--- config.mk ---
export PLATFORM = ihp-sg13g2
export DESIGN_NAME = pa_core_flowctrl
export DESIGN_NICKNAME = d
export VERILOG_FILES = /design/src/rtl/pa_core_flowctrl_pkg.sv /design/src/rtl/pa_core_redirect_arb.sv /design/src/rtl/pa_core_flowctrl.sv
export SDC_FILE = /design/constraint.sdc
export NUM_CORES = 1
export LEC_CHECK = 0
export BUFFER_PORTS_ARGS = -buffer_cell sg13g2_buf_1
export CAP_MARGIN = 20
export CORE_ASPECT_RATIO = 0.9
export CORE_MARGIN = 25
export CORE_UTILIZATION = 60
export CTS_BUF_LIST = sg13g2_buf_8
export CTS_CLUSTER_DIAMETER = 120
export DETAILED_ROUTE_END_ITERATION = 8
export PLACE_DENSITY = 0.9
export SLEW_MARGIN = 20
export SYNTH_ARGS = -nofsm -noshare
export SYNTH_HDL_FRONTEND = slang
export SYNTH_SLANG_ARGS = --single-unit
--- constraint.sdc ---
create_clock -name clk_i -period 1.8 [get_ports clk_i]
set_clock_uncertainty 0.05 [all_clocks]
set_input_delay 0 -clock clk_i [delete_from_list [all_inputs] [get_ports clk_i]]
set_output_delay 0 -clock clk_i [all_outputs]
set_load 0.05 [all_outputs]
--- src/rtl/pa_core_flowctrl_pkg.sv ---
// Shared encodings for the pipeline flow controller.
package pa_core_flowctrl_pkg;

  localparam int DATA_BUS_WIDTH = 32;

  typedef enum logic [1:0] {
    ST_RUN   = 2'd0,
    ST_PEND  = 2'd1,
    ST_FLUSH = 2'd2
  } state_t;

  typedef enum logic [1:0] {
    PK_NONE   = 2'd0,
    PK_TRAP   = 2'd1,
    PK_BRANCH = 2'd2
  } pend_kind_t;

  // Winner of the redirect priority select for the current cycle.
  typedef enum logic [1:0] {
    SEL_NONE   = 2'd0,
    SEL_RESET  = 2'd1,
    SEL_TRAP   = 2'd2,
    SEL_BRANCH = 2'd3
  } sel_t;

endpackage

--- src/rtl/pa_core_redirect_arb.sv ---
// Priority select among soft reset, trap (pending or live) and branch (pending or live).
module pa_core_redirect_arb
  import pa_core_flowctrl_pkg::*;
#(
  parameter int DATA_W = DATA_BUS_WIDTH
) (
  input  logic              soft_reset,
  input  logic              trap_req,
  input  logic [DATA_W-1:0] trap_addr,
  input  logic              branch_req,
  input  logic              branch_en,
  input  logic [DATA_W-1:0] branch_addr,
  input  logic [1:0]        pend_kind,
  input  logic [DATA_W-1:0] pend_addr,
  output logic [1:0]        sel,
  output logic [DATA_W-1:0] sel_addr
);

  // A latched entry wins over a live request of the same kind, so a held
  // trap is acked once and the first latched branch is kept.
  always_comb begin
    sel      = SEL_NONE;
    sel_addr = '0;
    if (soft_reset) begin
      sel = SEL_RESET;
    end else if (pend_kind == PK_TRAP) begin
      sel      = SEL_TRAP;
      sel_addr = pend_addr;
    end else if (trap_req) begin
      sel      = SEL_TRAP;
      sel_addr = trap_addr;
    end else if (pend_kind == PK_BRANCH) begin
      sel      = SEL_BRANCH;
      sel_addr = pend_addr;
    end else if (branch_req && branch_en) begin
      sel      = SEL_BRANCH;
      sel_addr = branch_addr;
    end
  end

endmodule

--- src/rtl/pa_core_flowctrl.sv ---
// Flow controller: arbitrates redirects, defers them across stalls and
// drives PC generator controls plus the IF/ID flush window.
module pa_core_flowctrl
  import pa_core_flowctrl_pkg::*;
#(
  parameter int DATA_W       = DATA_BUS_WIDTH,
  parameter int FLUSH_CYCLES = 2
) (
  input  logic              clk_i,
  input  logic              rst_n_i,
  input  logic              soft_reset_req_i,
  input  logic              trap_req_i,
  input  logic [DATA_W-1:0] trap_addr_i,
  input  logic              branch_req_i,
  input  logic [DATA_W-1:0] branch_addr_i,
  input  logic              mem_stall_i,
  input  logic              muldiv_busy_i,
  output logic              reset_flag_o,
  output logic              jump_flag_o,
  output logic [DATA_W-1:0] jump_addr_o,
  output logic              hold_flag_o,
  output logic              flush_o,
  output logic              trap_ack_o
);

  localparam int CNT_W = $clog2(FLUSH_CYCLES + 1);

  state_t            state_q, state_d;
  pend_kind_t        pend_kind_q, pend_kind_d;
  logic [DATA_W-1:0] pend_addr_q, pend_addr_d;
  logic [CNT_W-1:0]  cnt_q, cnt_d;
  logic              stall;
  logic              issue;
  logic [1:0]        sel;
  logic [DATA_W-1:0] sel_addr;

  assign stall       = mem_stall_i | muldiv_busy_i;
  assign hold_flag_o = stall;

  // Branches seen during the flush window come from wrong-path instructions.
  pa_core_redirect_arb #(
    .DATA_W(DATA_W)
  ) u_arb (
    .soft_reset (soft_reset_req_i),
    .trap_req   (trap_req_i),
    .trap_addr  (trap_addr_i),
    .branch_req (branch_req_i),
    .branch_en  (state_q != ST_FLUSH),
    .branch_addr(branch_addr_i),
    .pend_kind  (pend_kind_q),
    .pend_addr  (pend_addr_q),
    .sel        (sel),
    .sel_addr   (sel_addr)
  );

  always_ff @(posedge clk_i or negedge rst_n_i) begin
    if (!rst_n_i) begin
      state_q     <= ST_RUN;
      pend_kind_q <= PK_NONE;
      pend_addr_q <= '0;
      cnt_q       <= '0;
    end else begin
      state_q     <= state_d;
      pend_kind_q <= pend_kind_d;
      pend_addr_q <= pend_addr_d;
      cnt_q       <= cnt_d;
    end
  end

  always_comb begin
    state_d      = state_q;
    pend_kind_d  = pend_kind_q;
    pend_addr_d  = pend_addr_q;
    cnt_d        = cnt_q;
    reset_flag_o = 1'b0;
    jump_flag_o  = 1'b0;
    jump_addr_o  = '0;
    trap_ack_o   = 1'b0;
    issue        = 1'b0;

    // Outputs are gated by reset so nothing is issued while it is asserted.
    if (rst_n_i) begin
      case (sel)
        SEL_RESET: begin
          reset_flag_o = 1'b1;
          issue        = 1'b1;
        end
        SEL_TRAP, SEL_BRANCH: begin
          if (!stall) begin
            jump_flag_o = 1'b1;
            jump_addr_o = sel_addr;
            trap_ack_o  = (sel == SEL_TRAP);
            issue       = 1'b1;
          end else begin
            pend_kind_d = (sel == SEL_TRAP) ? PK_TRAP : PK_BRANCH;
            pend_addr_d = sel_addr;
          end
        end
        default: ;
      endcase
    end

    // cnt_q counts the FLUSH-state cycles left; the issue cycle flushes too.
    if (issue) begin
      pend_kind_d = PK_NONE;
      cnt_d       = CNT_W'(FLUSH_CYCLES - 1);
      state_d     = (FLUSH_CYCLES > 1) ? ST_FLUSH : ST_RUN;
    end else if (state_q == ST_FLUSH) begin
      cnt_d = cnt_q - CNT_W'(1);
      if (cnt_q <= CNT_W'(1)) begin
        state_d = (pend_kind_d != PK_NONE) ? ST_PEND : ST_RUN;
      end
    end else begin
      state_d = (pend_kind_d != PK_NONE) ? ST_PEND : ST_RUN;
    end

    flush_o = issue | (state_q == ST_FLUSH);
  end

endmodule
# After elaboration in Yosys (flattened, before gate mapping)
# Cells that the tools add are included.
[word_totals]
wordCells = 55
out_inout_bits = 37
register_bits = 38
[op_classes]
muxes = 34
add_sub_neg = 1
eq_ne = 8
reduce_logical = 5
n_bitwise = 2
magnitude_cmp = 1
[op_table]
columns = ["operator", "count"]
rows = [
  ["2-to-1 mux 32 bit", 8],
  ["2-to-1 mux 2 bit", 15],
  ["2-to-1 mux 1 bit", 10],
  ["== test 2 bit, second input constant", 4],
  ["== test 2 x 1 -> 1 bit, second input constant", 2],
  ["nonzero test 2 bit", 2],
  ["!= test 3 x 2 -> 1 bit, second input constant", 1],
  ["AND reduction 3 bit", 1],
  ["less-or-equal comparator 2 x 1 -> 1 bit, second input constant", 1],
  ["!= test 2 bit, second input constant", 1],
  ["bitwise OR 1 bit", 2],
  ["one-hot mux 1 bit (2 select lines)", 1],
  ["OR reduction 2 bit", 1],
  ["subtractor 2 x 1 -> 2 bit, second input constant", 1],
  ["logical AND 1 bit", 1],
]

# Longest topological paths before layout
# Gate-level depths: netlist of the first run.
[logic_depth]
depth_word = 17
mapped_depth = 7

# By module
# Synthesis of the first run repeated with hierarchy kept, for this count alone.
[unflattened]
cells_unflattened = 257
area_unflattened_um2 = 4304.4
[modules_own_cells]
columns = ["module", "cells_each", "area_per_inst_um2", "n_inst", "seq_area_each_um2"]
rows = [
  ["pa_core_flowctrl", 135, 3151.6, 1, 1861.6],
  ["pa_core_redirect_arb", 122, 1152.7, 1, 0.0],
]

# Worst setup path before layout of the first run
# Ideal clock, no wire load.
[synth_timing]
path_kind = "register -> output"
from = "register pend_kind_q[0]"
to = "output port jump_addr_o[0]"
t_arrival_ns = 1.099
path_stages_with_launch = 6
setup_slack_ns = 0.651
required_time_ns = 1.750
n_path_buf = 1
cell_sequence = "dfrbpq_1 > buf_8 > xor2_1 > nor4_2 > nand2_1 > a21oi_1"
[synth_via]
elab_chain_cells = 9
elab_cells_between_ends = 16
[synth_rtl]
columns = ["item", "line_no", "rtl"]
rows = [
  ["start, declared", "pa_core_flowctrl.sv:29", "pend_kind_t pend_kind_q, pend_kind_d;"],
  ["start signal, assigned", "pa_core_flowctrl.sv:64", "pend_kind_q <= pend_kind_d;"],
  ["== test 2 bit", "pa_core_redirect_arb.sv:32", "end else if (pend_kind == PK_BRANCH) begin"],
  ["2-to-1 mux 2 bit", "pa_core_redirect_arb.sv:32", ""],
  ["2-to-1 mux 2 bit", "pa_core_redirect_arb.sv:29", "end else if (trap_req) begin"],
  ["2-to-1 mux 2 bit", "pa_core_redirect_arb.sv:26", "end else if (pend_kind == PK_TRAP) begin"],
  ["2-to-1 mux 2 bit", "pa_core_redirect_arb.sv:24", "if (soft_reset) begin"],
  ["== test 2 bit", "pa_core_flowctrl.sv:83", "case (sel)"],
  ["OR reduction 2 bit", "pa_core_flowctrl.sv:83", ""],
  ["2-to-1 mux 32 bit *", "pa_core_flowctrl.sv:83", ""],
  ["2-to-1 mux 32 bit *", "pa_core_flowctrl.sv:82", "if (rst_n_i) begin"],
  ["end, declared", "pa_core_flowctrl.sv:20", "output logic [DATA_W-1:0] jump_addr_o,"],
]
# Mark *: on every way between the ends. The rest lies on a longest branch, timed or not.

# Worst setup path after layout of the first run
[layout_timing]
from = "register pend_kind_q[1]"
to = "output port jump_addr_o[31]"
# The elaborated chain is that of the path after synthesis.

==> impl_metrics.yaml, run 1 <==
run_status:
  status: "complete, no violations"
critical_path:
  cp_top_family: "buffers and inverters"
  cp_max_fo: 8
  critPathRequiredTime_ns: 1.75
  worst_path_most_repeated_cell: "buf_8"
  crit_path_start_kind: "register"
  slowest_stage: "dfrbpq_1"
  path_buf_inv: 3
  crit_chain: "xor2_1 > nor4_2 > buf_8 > buf_1 > nand2_1 > a21oi_1 > buf_8"
  rrSetupSlack_ns: 0.30
  end_kind: "output port"
  cpPeakStageDelay_ns: 0.27
  critPathKind: "reg -> out"
  reg2reg_to: "pend_addr_q[22]$_DFFE_PN0P_"
  crit-reg2reg-launch: "pend_kind_q[0]$_DFF_PN0_"
  rr_worst_depth: 6
  arrival_ns: 1.65
placed_design:
  placed_cells: 572
  portBuffers: 107
  hpwlAfterDp_um: 14300
  placed_area_mm2: 0.00726
  place_congestion: 0.528
min_path:
  min_from: "branch_addr_i[4]"
  holdPathStages: 4
  holdPathEnd: "pend_addr_q[4]$_DFFE_PN0P_"
  hp-class: "in -> reg"
yosys:
  syn-cell-area_mm2: 0.00602
  avgSynthCellArea_um2: 13.4
  synth_cells: 448
  syn-num-nets: 519
  ys_seq_area_share_pct: 30.9
  synth.distinct_cells: 28
  ys_seq_elements: 38
  yosys_most_used_dff: "dfrbpq_1"
  synth_warnings: 1
route:
  metal2Wirelength_um: 8600
  drc: 0
  totalWireLength_um: 18100
  route.metal3.wl_um: 7330
  drt_iter0_markers: 523
  ant_nets: 0
  vias: 4192
  top_layer: "Metal5"
  route.metal4.wl_um: 2180
  firstDrtPassIters: 5
  viasPerCell: 7.19
  wire_per_inst_um: 31.1
global_routing:
  grt_pass1_wl_um: 28000
  grt_pass1_vias: 3994
  grt_overflow: 0
  antenna_found_initial: 0
  grt_max_degree: 9
  grtUsageTotal_pct: 10.9
clock_tree:
  cts-hold-fix-buffers: 0
  htree_num_levels: 3
  clkSinkCount: 38
  clock_latency_ns: 0.17
  clockRootBuffer: "buf_8"
  path_clk_slew_ns: 0.03
  cts_made_buffers: 9
  cts_tree: "done"
  cts_max_path_buffers: 2
timing:
  max_freq_mhz: 587
  rsz0062_at_grt: "false"
  slew_violations: 0
  post-route-min-period_ns: 1.70
  drv_fanout: 0
  worst_pin_slew_ns: 0.359
  tns_ns: 0
  finalSetupViolCount: 0
  hold_viol: 0
  relSlewSlack_pct: 85.7
  min_period_over_period_pct: 94.7
power_and_ir_drop:
  vdd_drop_max_mv: 5.17
  finalPower_mw: 2.90
  static-leakage-power_nw: 194
  seq_power_share_pct: 51.4
  power_frac_clock_pct: 21.1
  power_switching_mw: 0.844
  powerDensity_mw_per_mm2: 387
  p_int_mw: 2.06
  combPwrFrac_pct: 27.4
  swShare_pct: 29.1
final_layout:
  n_antenna_cell: 0
  drive_above_1_share_pct: 19.0
  stdcell_count: 583
  fin_area_mm2: 0.00749
  postLayoutCoreUtil_pct: 78.6
  synthToLayoutAreaGrowth_pct: 24.4
  finalNetCount: 654
floorplanning:
  ios: 108
  initial_core_util_pct: 63.1
  die_height_um: 145
  fp.dieW_um: 156
  die_area_mm2: 0.0226
  core_mm2: 0.00954
  num_rows: 24
  tapcell.inserted: 0
job:
  drv_cap: 0
## kinds of logic after synthesis
kind of cell,after synthesis,share of synthesized area (%)
AO/OA/AOI/OAI,167,32.0
AND/OR/NAND/NOR,155,24.3
buffers and inverters,86,12.2
flip-flops,38,30.9
XOR/XNOR,2,0.482
## power by group through the flow
stage	Clock (mW)	Sequential [mW]	Combinational [mW]
2_1_floorplan	0	1.46	0.548
3_3_place_gp	0	1.48	0.711
3_5_place_dp	0	1.50	0.758
4_1_cts	0.613	1.49	0.775
5_1_grt	0.650	1.50	0.869
6_report	0.613	1.49	0.797
## cell usage after synthesis, types with 3 or more instances
cell	count	area, um2
nand2b_1	4	36.3
a221oi_1	35	508
nand2_1	38	276
a22oi_1	32	347
nand2_2	30	327
buf_2	7	63.5
buf_8	9	212
a21oi_1	67	608
nor2b_1	3	27.2
inv_1	34	185
nor2_1	38	276
a21oi_2	30	435
dfrbpq_1	38	1860
buf_1	33	240
nand3b_1	32	406
## placed cells by master, fill, tap and decap left out, drive strengths merged
cell type	n
or3	1
buf	184
dfrbpq	38
nand3	1
nand2	68
a21oi	97
or2	2
a21o	1
nor2b	3
a22oi	32
o21ai	2
nor2	40
xor2	1
inv	37
nand3b	32
or4	1
nand2b	4
nor4	1
xnor2	1
and2	2
a221oi	35
## worst register-to-register path, stage delays in order (launching register included)
cell and delay [ns]:
dfrbpq_1 0.26, buf_2 0.15, nor2b_2 0.22, buf_1 0.18
buf_1 0.20, a221oi_1 0.19, a22oi_1 0.12
## worst max path at each step
stage               slack (ns)                     start                     endpoint  cells after the start
detailed placement        0.25  pend_kind_q[0]$_DFF_PN0_  pend_addr_q[22]$_DFFE_PN0P_                      6
finish                     0.1  pend_kind_q[1]$_DFF_PN0_              jump_addr_o[31]                      7
global placement          0.33  pend_kind_q[0]$_DFF_PN0_              jump_addr_o[31]                      7
CTS                       0.02  pend_kind_q[0]$_DFF_PN0_              jump_addr_o[31]                      7
floorplan                 0.65  pend_kind_q[0]$_DFF_PN0_               jump_addr_o[0]                      5
global route              0.02  pend_kind_q[1]$_DFF_PN0_              jump_addr_o[18]                      8
## through the flow
stage / setup WS [ns] / hold slack [ns]
floorplan: 0.651 / 0.0470
global placement: 0.333 / 0.202
detailed placement: 0.246 / 0.208
CTS: 0.0178 / 0.0937
global route: 0.0173 / 0.108
finish: 0.0954 / 0.111
## sequential cells by signal (all words and copies together), names as in the netlist
signal	flops
cnt_q	2
pend_addr_q	32
pend_kind_q	2
state_q	2
## routing by layer
metal | vias to the layer above | track usage, %
Metal1 | 1891 | -
Metal5 | - | 0
Metal3 | 398 | 15.4
Metal4 | 8 | 1.55
Metal2 | 1895 | 28.0
## repair_timing
item                       CTS  global route
resized for setup            0             2
setup buffers                0             0
setup endpoints to repair    0            14
## cell type report
cell class	instances	area [um2]
Multi-Input combinational cell	324	3430
Fill cell	379	2040
Sequential cell	38	1860
Timing Repair Buffer	175	1790
Clock buffer	9	212
Inverter	35	192
Clock inverter	2	10.9
(Power assumes the default switching activity.)
==> run 2: changes to the inputs <==
--- a/config.mk
+++ b/config.mk
@@ -9,11 +9,11 @@
 export CAP_MARGIN = 20
 export CORE_ASPECT_RATIO = 0.9
 export CORE_MARGIN = 25
-export CORE_UTILIZATION = 60
+export CORE_UTILIZATION = 50
 export CTS_BUF_LIST = sg13g2_buf_8
 export CTS_CLUSTER_DIAMETER = 120
 export DETAILED_ROUTE_END_ITERATION = 8
-export PLACE_DENSITY = 0.9
+export PLACE_DENSITY = 0.8
 export SLEW_MARGIN = 20
 export SYNTH_ARGS = -nofsm -noshare
 export SYNTH_HDL_FRONTEND = slang
==> constraint.sdc (replaced) <==
create_clock -name clk_i -period 1.37 [get_ports clk_i]
set_clock_uncertainty 0.05 [all_clocks]
set_input_delay 0 -clock clk_i [delete_from_list [all_inputs] [get_ports clk_i]]
set_output_delay 0 -clock clk_i [all_outputs]
set_load 0.05 [all_outputs]
==> run 2 against run 1 <==
Die area is 13% higher. Combinational power is 38% higher. Wire length is 5.4% lower.
==> impl_metrics.yaml, run 2 (synthesized netlist as in run 1, its figures left out) <==
placed_design:
  hpwlAfterDp_um: 13800
  portBuffers: 107
  place_congestion: 0.512
clock_tree:
  cts_max_path_buffers: 2
  cts-hold-fix-buffers: 0
  htree_num_levels: 3
  clock_latency_ns: 0.18
  clockRootBuffer: "buf_8"
  cts_made_buffers: 9
  clkSinkCount: 38
  cts_tree: "done"
  path_clk_slew_ns: 0.03
route:
  firstDrtPassIters: 5
  viasPerCell: 6.71
  wire_per_inst_um: 28.2
  drt_iter0_markers: 469
  ant_nets: 0
  vias: 4078
  drc: 0
  totalWireLength_um: 17200
timing:
  whs_ns: 0.0976
  post-route-min-period_ns: 1.32
  slew_violations: 0
  finalSetupViolCount: 0
  drv_fanout: 0
  worst_pin_slew_ns: 0.273
  min_period_over_period_pct: 96.3
  relSlewSlack_pct: 89.1
  hold_viol: 0
  max_freq_mhz: 758
min_path:
  hp-class: "in -> reg"
  holdPathStages: 5
global_routing:
  antenna_found_initial: 0
  grt_pass1_wl_um: 25400
  grt_pass1_vias: 3770
  grtUsageTotal_pct: 8.57
  grt_overflow: 0
  grt_max_degree: 9
floorplanning:
  num_rows: 27
  core_mm2: 0.0118
  ios: 108
  die_area_mm2: 0.0255
  initial_core_util_pct: 51.2
  fp.dieW_um: 166
  tapcell.inserted: 0
  die_height_um: 154
critical_path:
  rr_worst_depth: 7
  crit_chain: "buf_2 > buf_1 > nor2_1 > a221oi_1 > a21oi_2 > buf_8"
  cp_max_fo: 8
  critPathRequiredTime_ns: 1.32
  cpPeakStageDelay_ns: 0.25
  critPathKind: "reg -> out"
  end_kind: "output port"
  crit_path_start_kind: "register"
  arrival_ns: 1.27
  slowest_stage: "a221oi_1"
power_and_ir_drop:
  finalPower_mw: 3.84
  static-leakage-power_nw: 306
  powerDensity_mw_per_mm2: 489
  vdd_drop_max_mv: 9.28
run_status:
  status: "complete, no violations"
final_layout:
  drive_above_1_share_pct: 23.0
  n_antenna_cell: 0
  largest_register: "pend_addr_q"
  largest_reg_flops: 32
  final_cell_mix: "buf_1, a21oi_1, buf_8"
  final_common_cell: "buf_1"
  finalNetCount: 679
  synthToLayoutAreaGrowth_pct: 30.6
job:
  drv_cap: 0
## run 2: cell types whose count changed in the layout (fill, tap and decap cells not counted), sizes merged
cell,change
buf,+25
## run 2: path summary, 6_finish.rpt
path                                        startpoint                     endpoint  slack (ns)
setup reg to reg              pend_kind_q[1]$_DFF_PN0_   pend_addr_q[8]$_DFFE_PN0P_        0.09
setup / recovery              pend_kind_q[0]$_DFF_PN0_              jump_addr_o[17]        0.05
hold reg to reg            pend_addr_q[16]$_DFFE_PN0P_  pend_addr_q[16]$_DFFE_PN0P_        0.26
min in group asynchronous                      rst_n_i  pend_addr_q[27]$_DFFE_PN0P_        0.19
hold / removal                         trap_addr_i[26]  pend_addr_q[26]$_DFFE_PN0P_         0.1
max in group asynchronous                      rst_n_i   pend_addr_q[7]$_DFFE_PN0P_        0.49
## run 2: critical path, delay by kind of cell (launching register included)
family	cells	cell delay (ns)
buf+inv	3	0.43
compound gates	2	0.37
flops	1	0.22
simple gates	1	0.08
## run 2: power breakdown
| part | internal, mW | switching, mW |
|---|---|---|
| sequential | 1.85 | 0.107 |
| clock | 0.486 | 0.310 |
| combinational | 0.429 | 0.666 |
## run 2: cell type report
| type | count | area, um2 |
|---|---|---|
| Multi-Input combinational cell | 324 | 3430 |
| Inverter | 35 | 192 |
| Clock inverter | 2 | 10.9 |
| Fill cell | 591 | 3890 |
| Clock buffer | 9 | 212 |
| Timing Repair Buffer | 200 | 2150 |
| Sequential cell | 38 | 1870 |
## run 2: repair_timing
item                       CTS  global route
setup buffers                1            13
pin swaps                    1             5
setup endpoints to repair   19            36
resized for setup            8            16
gates cloned                 0             0
## run 2: metrics by stage
stage / cells / setup slack, ns / utilization, % / instance area, um2 / TNS, ns
after floorplan: 448 / 0.221 / - / 6020 / 0
final: 608 / 0.0510 / 66.9 / 7870 / 0
after global placement: 584 / 0.193 / 63.4 / 7450 / 0
after CTS: 596 / 0.00781 / 65.6 / 7710 / 0
after detailed placement: 584 / 0.122 / 63.4 / 7450 / 0
after global routing: 608 / -0.0372 / 66.9 / 7870 / -0.0548
## run 2: routing by layer
layer / wire length, um / vias up / track usage [%]
Metal1: - / 1936 / -
Metal2: 9370 / 1868 / 24.4
Metal3: 6310 / 264 / 11.3
Metal4: 1390 / 10 / 0.317
Metal5: 80 / - / 0
==> run 3: changes to the inputs <==
--- a/config.mk
+++ b/config.mk
@@ -5,7 +5,7 @@
 export SDC_FILE = /design/constraint.sdc
 export NUM_CORES = 1
 export LEC_CHECK = 0
-export BUFFER_PORTS_ARGS = -buffer_cell sg13g2_buf_1
+export BUFFER_PORTS_ARGS = -buffer_cell sg13g2_buf_2
 export CAP_MARGIN = 20
 export CORE_ASPECT_RATIO = 0.9
 export CORE_MARGIN = 25
@@ -13,6 +13,7 @@
 export CTS_BUF_LIST = sg13g2_buf_8
 export CTS_CLUSTER_DIAMETER = 120
 export DETAILED_ROUTE_END_ITERATION = 8
+export GPL_TIMING_DRIVEN = 1
 export PLACE_DENSITY = 0.8
 export SLEW_MARGIN = 20
 export SYNTH_ARGS = -nofsm -noshare
==> constraint.sdc (replaced) <==
create_clock -name clk_i -period 1.05 [get_ports clk_i]
set_clock_uncertainty 0.05 [all_clocks]
set_input_delay 0 -clock clk_i [delete_from_list [all_inputs] [get_ports clk_i]]
set_output_delay 0 -clock clk_i [all_outputs]
set_load 0.05 [all_outputs]
==> run 3 against run 2 <==
The run now ends with negative setup slack unresolved. Wire length up 17%. Final area up 12%. Critical path type unchanged. Setup slack got worse by 0.34 ns.
==> impl_metrics.yaml, run 3 (synthesized netlist as in run 1, its figures left out) <==
run_status:
  status: "finished, violations left"
  violations: "negative setup slack"
timing:
  drv_fanout: 0
  slew_violations: 0
  rsz0062_at_grt: "true"
  hold_viol: 0
  relSlewSlack_pct: 88.9
  fin_ws_ns: -0.289
  max_freq_mhz: 747
  post-route-min-period_ns: 1.34
  finalSetupViolCount: 73
  min_period_over_period_pct: 128
  worst_pin_slew_ns: 0.278
global_routing:
  grtUsageTotal_pct: 9.71
  antenna_found_initial: 0
  grt_pass1_vias: 4131
  grt_overflow: 0
  grt_max_degree: 9
  grt_pass1_wl_um: 28900
min_path:
  hp-class: "in -> reg"
  holdPathStages: 4
  min_from: "branch_addr_i[2]"
  holdPathEnd: "pend_addr_q[2]$_DFFE_PN0P_"
clock_tree:
  cts_tree: "done"
  cts_max_path_buffers: 2
  htree_num_levels: 3
  clock_latency_ns: 0.17
  clockRootBuffer: "buf_8"
  path_clk_slew_ns: 0.03
  clkSinkCount: 38
  cts_made_buffers: 9
placed_design:
  placed_area_mm2: 0.00744
  hpwlAfterDp_um: 14100
  portBuffers: 107
  dp_slack_ns: -0.129
  place_congestion: 0.515
route:
  drt_iter0_markers: 444
  vias: 4431
  wire_per_inst_um: 31.1
  firstDrtPassIters: 5
  drc: 0
  ant_nets: 0
  totalWireLength_um: 20000
  viasPerCell: 6.87
power_and_ir_drop:
  power_frac_clock_pct: 19.4
  p_int_mw: 3.83
  power_switching_mw: 1.54
  combPwrFrac_pct: 33.1
  finalPower_mw: 5.37
  seq_power_share_pct: 47.4
  powerDensity_mw_per_mm2: 612
  swShare_pct: 28.7
  vdd_drop_max_mv: 12.6
  static-leakage-power_nw: 281
critical_path:
  worst_path_most_repeated_cell: "buf_2"
  rrSetupSlack_ns: -0.27
  arrival_ns: 1.29
  cpPeakStageDelay_ns: 0.20
  critPathRequiredTime_ns: 1.00
  cp_max_fo: 6
  rr_worst_depth: 10
  cp_top_family: "buffers and inverters"
  crit_path_start_kind: "register"
  path_buf_inv: 5
  slowest_stage: "dfrbpq_2"
  crit-reg2reg-launch: "pend_kind_q[1]$_DFF_PN0_"
  critPathKind: "reg -> out"
  crit_chain: "buf_1 > nor2b_1 > buf_2 > buf_4 > a221oi_1 > buf_2 > a21oi_2 > buf_8"
  end_kind: "output port"
  reg2reg_to: "pend_kind_q[0]$_DFF_PN0_"
floorplanning:
  initial_core_util_pct: 51.2
  ios: 108
  num_rows: 27
  fp.dieW_um: 166
  core_mm2: 0.0118
  die_area_mm2: 0.0255
  tapcell.inserted: 0
  die_height_um: 154
final_layout:
  n_antenna_cell: 0
  synthToLayoutAreaGrowth_pct: 45.9
  largest_reg_flops: 32
  drive_above_1_share_pct: 39.5
  multi_input_area_mm2: 0.00347
  final_cell_mix: "buf_2, buf_1, a21oi_1, buf_8"
  postLayoutCoreUtil_pct: 74.7
  nFillCells: 502
  largest_register: "pend_addr_q"
  final_common_cell: "buf_2"
  fin_area_mm2: 0.00879
  seq_area_mm2: 0.00187
  finalNetCount: 716
job:
  drv_cap: 0
## run 3: changes by cell type in the layout (fill, tap and decap cells not counted), moves of 3 or more
cell,change
buf_4,+8
buf_8,+16
buf_16,+4
buf_2,+79
nor2_1,-3
buf_1,-70
nor2_2,+3
## run 3: final cells by class
class                           instances  area share (%)
Multi-Input combinational cell        324            39.5
Timing Repair Buffer                  237            34.5
Sequential cell                        38            21.2
Clock buffer                            9            2.42
Inverter                               35            2.23
Clock inverter                          2           0.124
## run 3: repair_timing
action / in CTS / in global routing
gates resized for setup: 101 / 19
cloned: 0 / 0
pin swaps: 41 / 33
setup buffers: 15 / 25
setup endpoints to repair: 72 / 73
hold buffers: 0 / 0
## run 3: how the worst max path moves through the flow
stage,startpoint,endpoint,slack (ns),cells past startpoint
after floorplan,pend_kind_q[0]$_DFF_PN0_,jump_addr_o[10],-0.07,6
after global placement,pend_kind_q[0]$_DFF_PN0_,jump_addr_o[27],-0.09,7
after detailed placement,pend_kind_q[1]$_DFF_PN0_,jump_addr_o[10],-0.13,7
after CTS,pend_kind_q[1]$_DFF_PN0_,jump_addr_o[31],-0.23,8
after global routing,pend_kind_q[1]$_DFF_PN0_,jump_addr_o[27],-0.36,8
final,pend_kind_q[1]$_DFF_PN0_,jump_addr_o[27],-0.29,8
## run 3: power groups by stage
stage	sequential [mW]	combinational (mW)	clock (mW)
after global routing	2.58	1.91	1.11
after floorplan	2.50	0.938	0
final	2.55	1.78	1.04
after CTS	2.53	1.57	1.03
after global placement	2.53	1.36	0
after detailed placement	2.55	1.43	0
## run 3: per-stage QoR
step / hold slack, ns / cells / TNS [ns]
detailed placement: 0.234 / 597 / -5.47
CTS: 0.0906 / 620 / -9.84
global route: 0.100 / 645 / -17.70
floorplan: 0.0470 / 448 / -2.68
global placement: 0.229 / 597 / -2.56
finish: 0.100 / 645 / -13.33
## run 3: layer usage
layer	up-vias	routed length [um]	global-route usage (%)
Metal1	2008	-	-
Metal2	2077	9810	25.0
Metal3	334	8260	14.3
Metal4	12	1930	0.916
Metal5	-	47	0
## run 3: tightest hold or removal path, stage by stage
cell	delay, ns
buf_2	0.06
nand3b_1	0.07
a21oi_1	0.06
a22oi_1	0.07
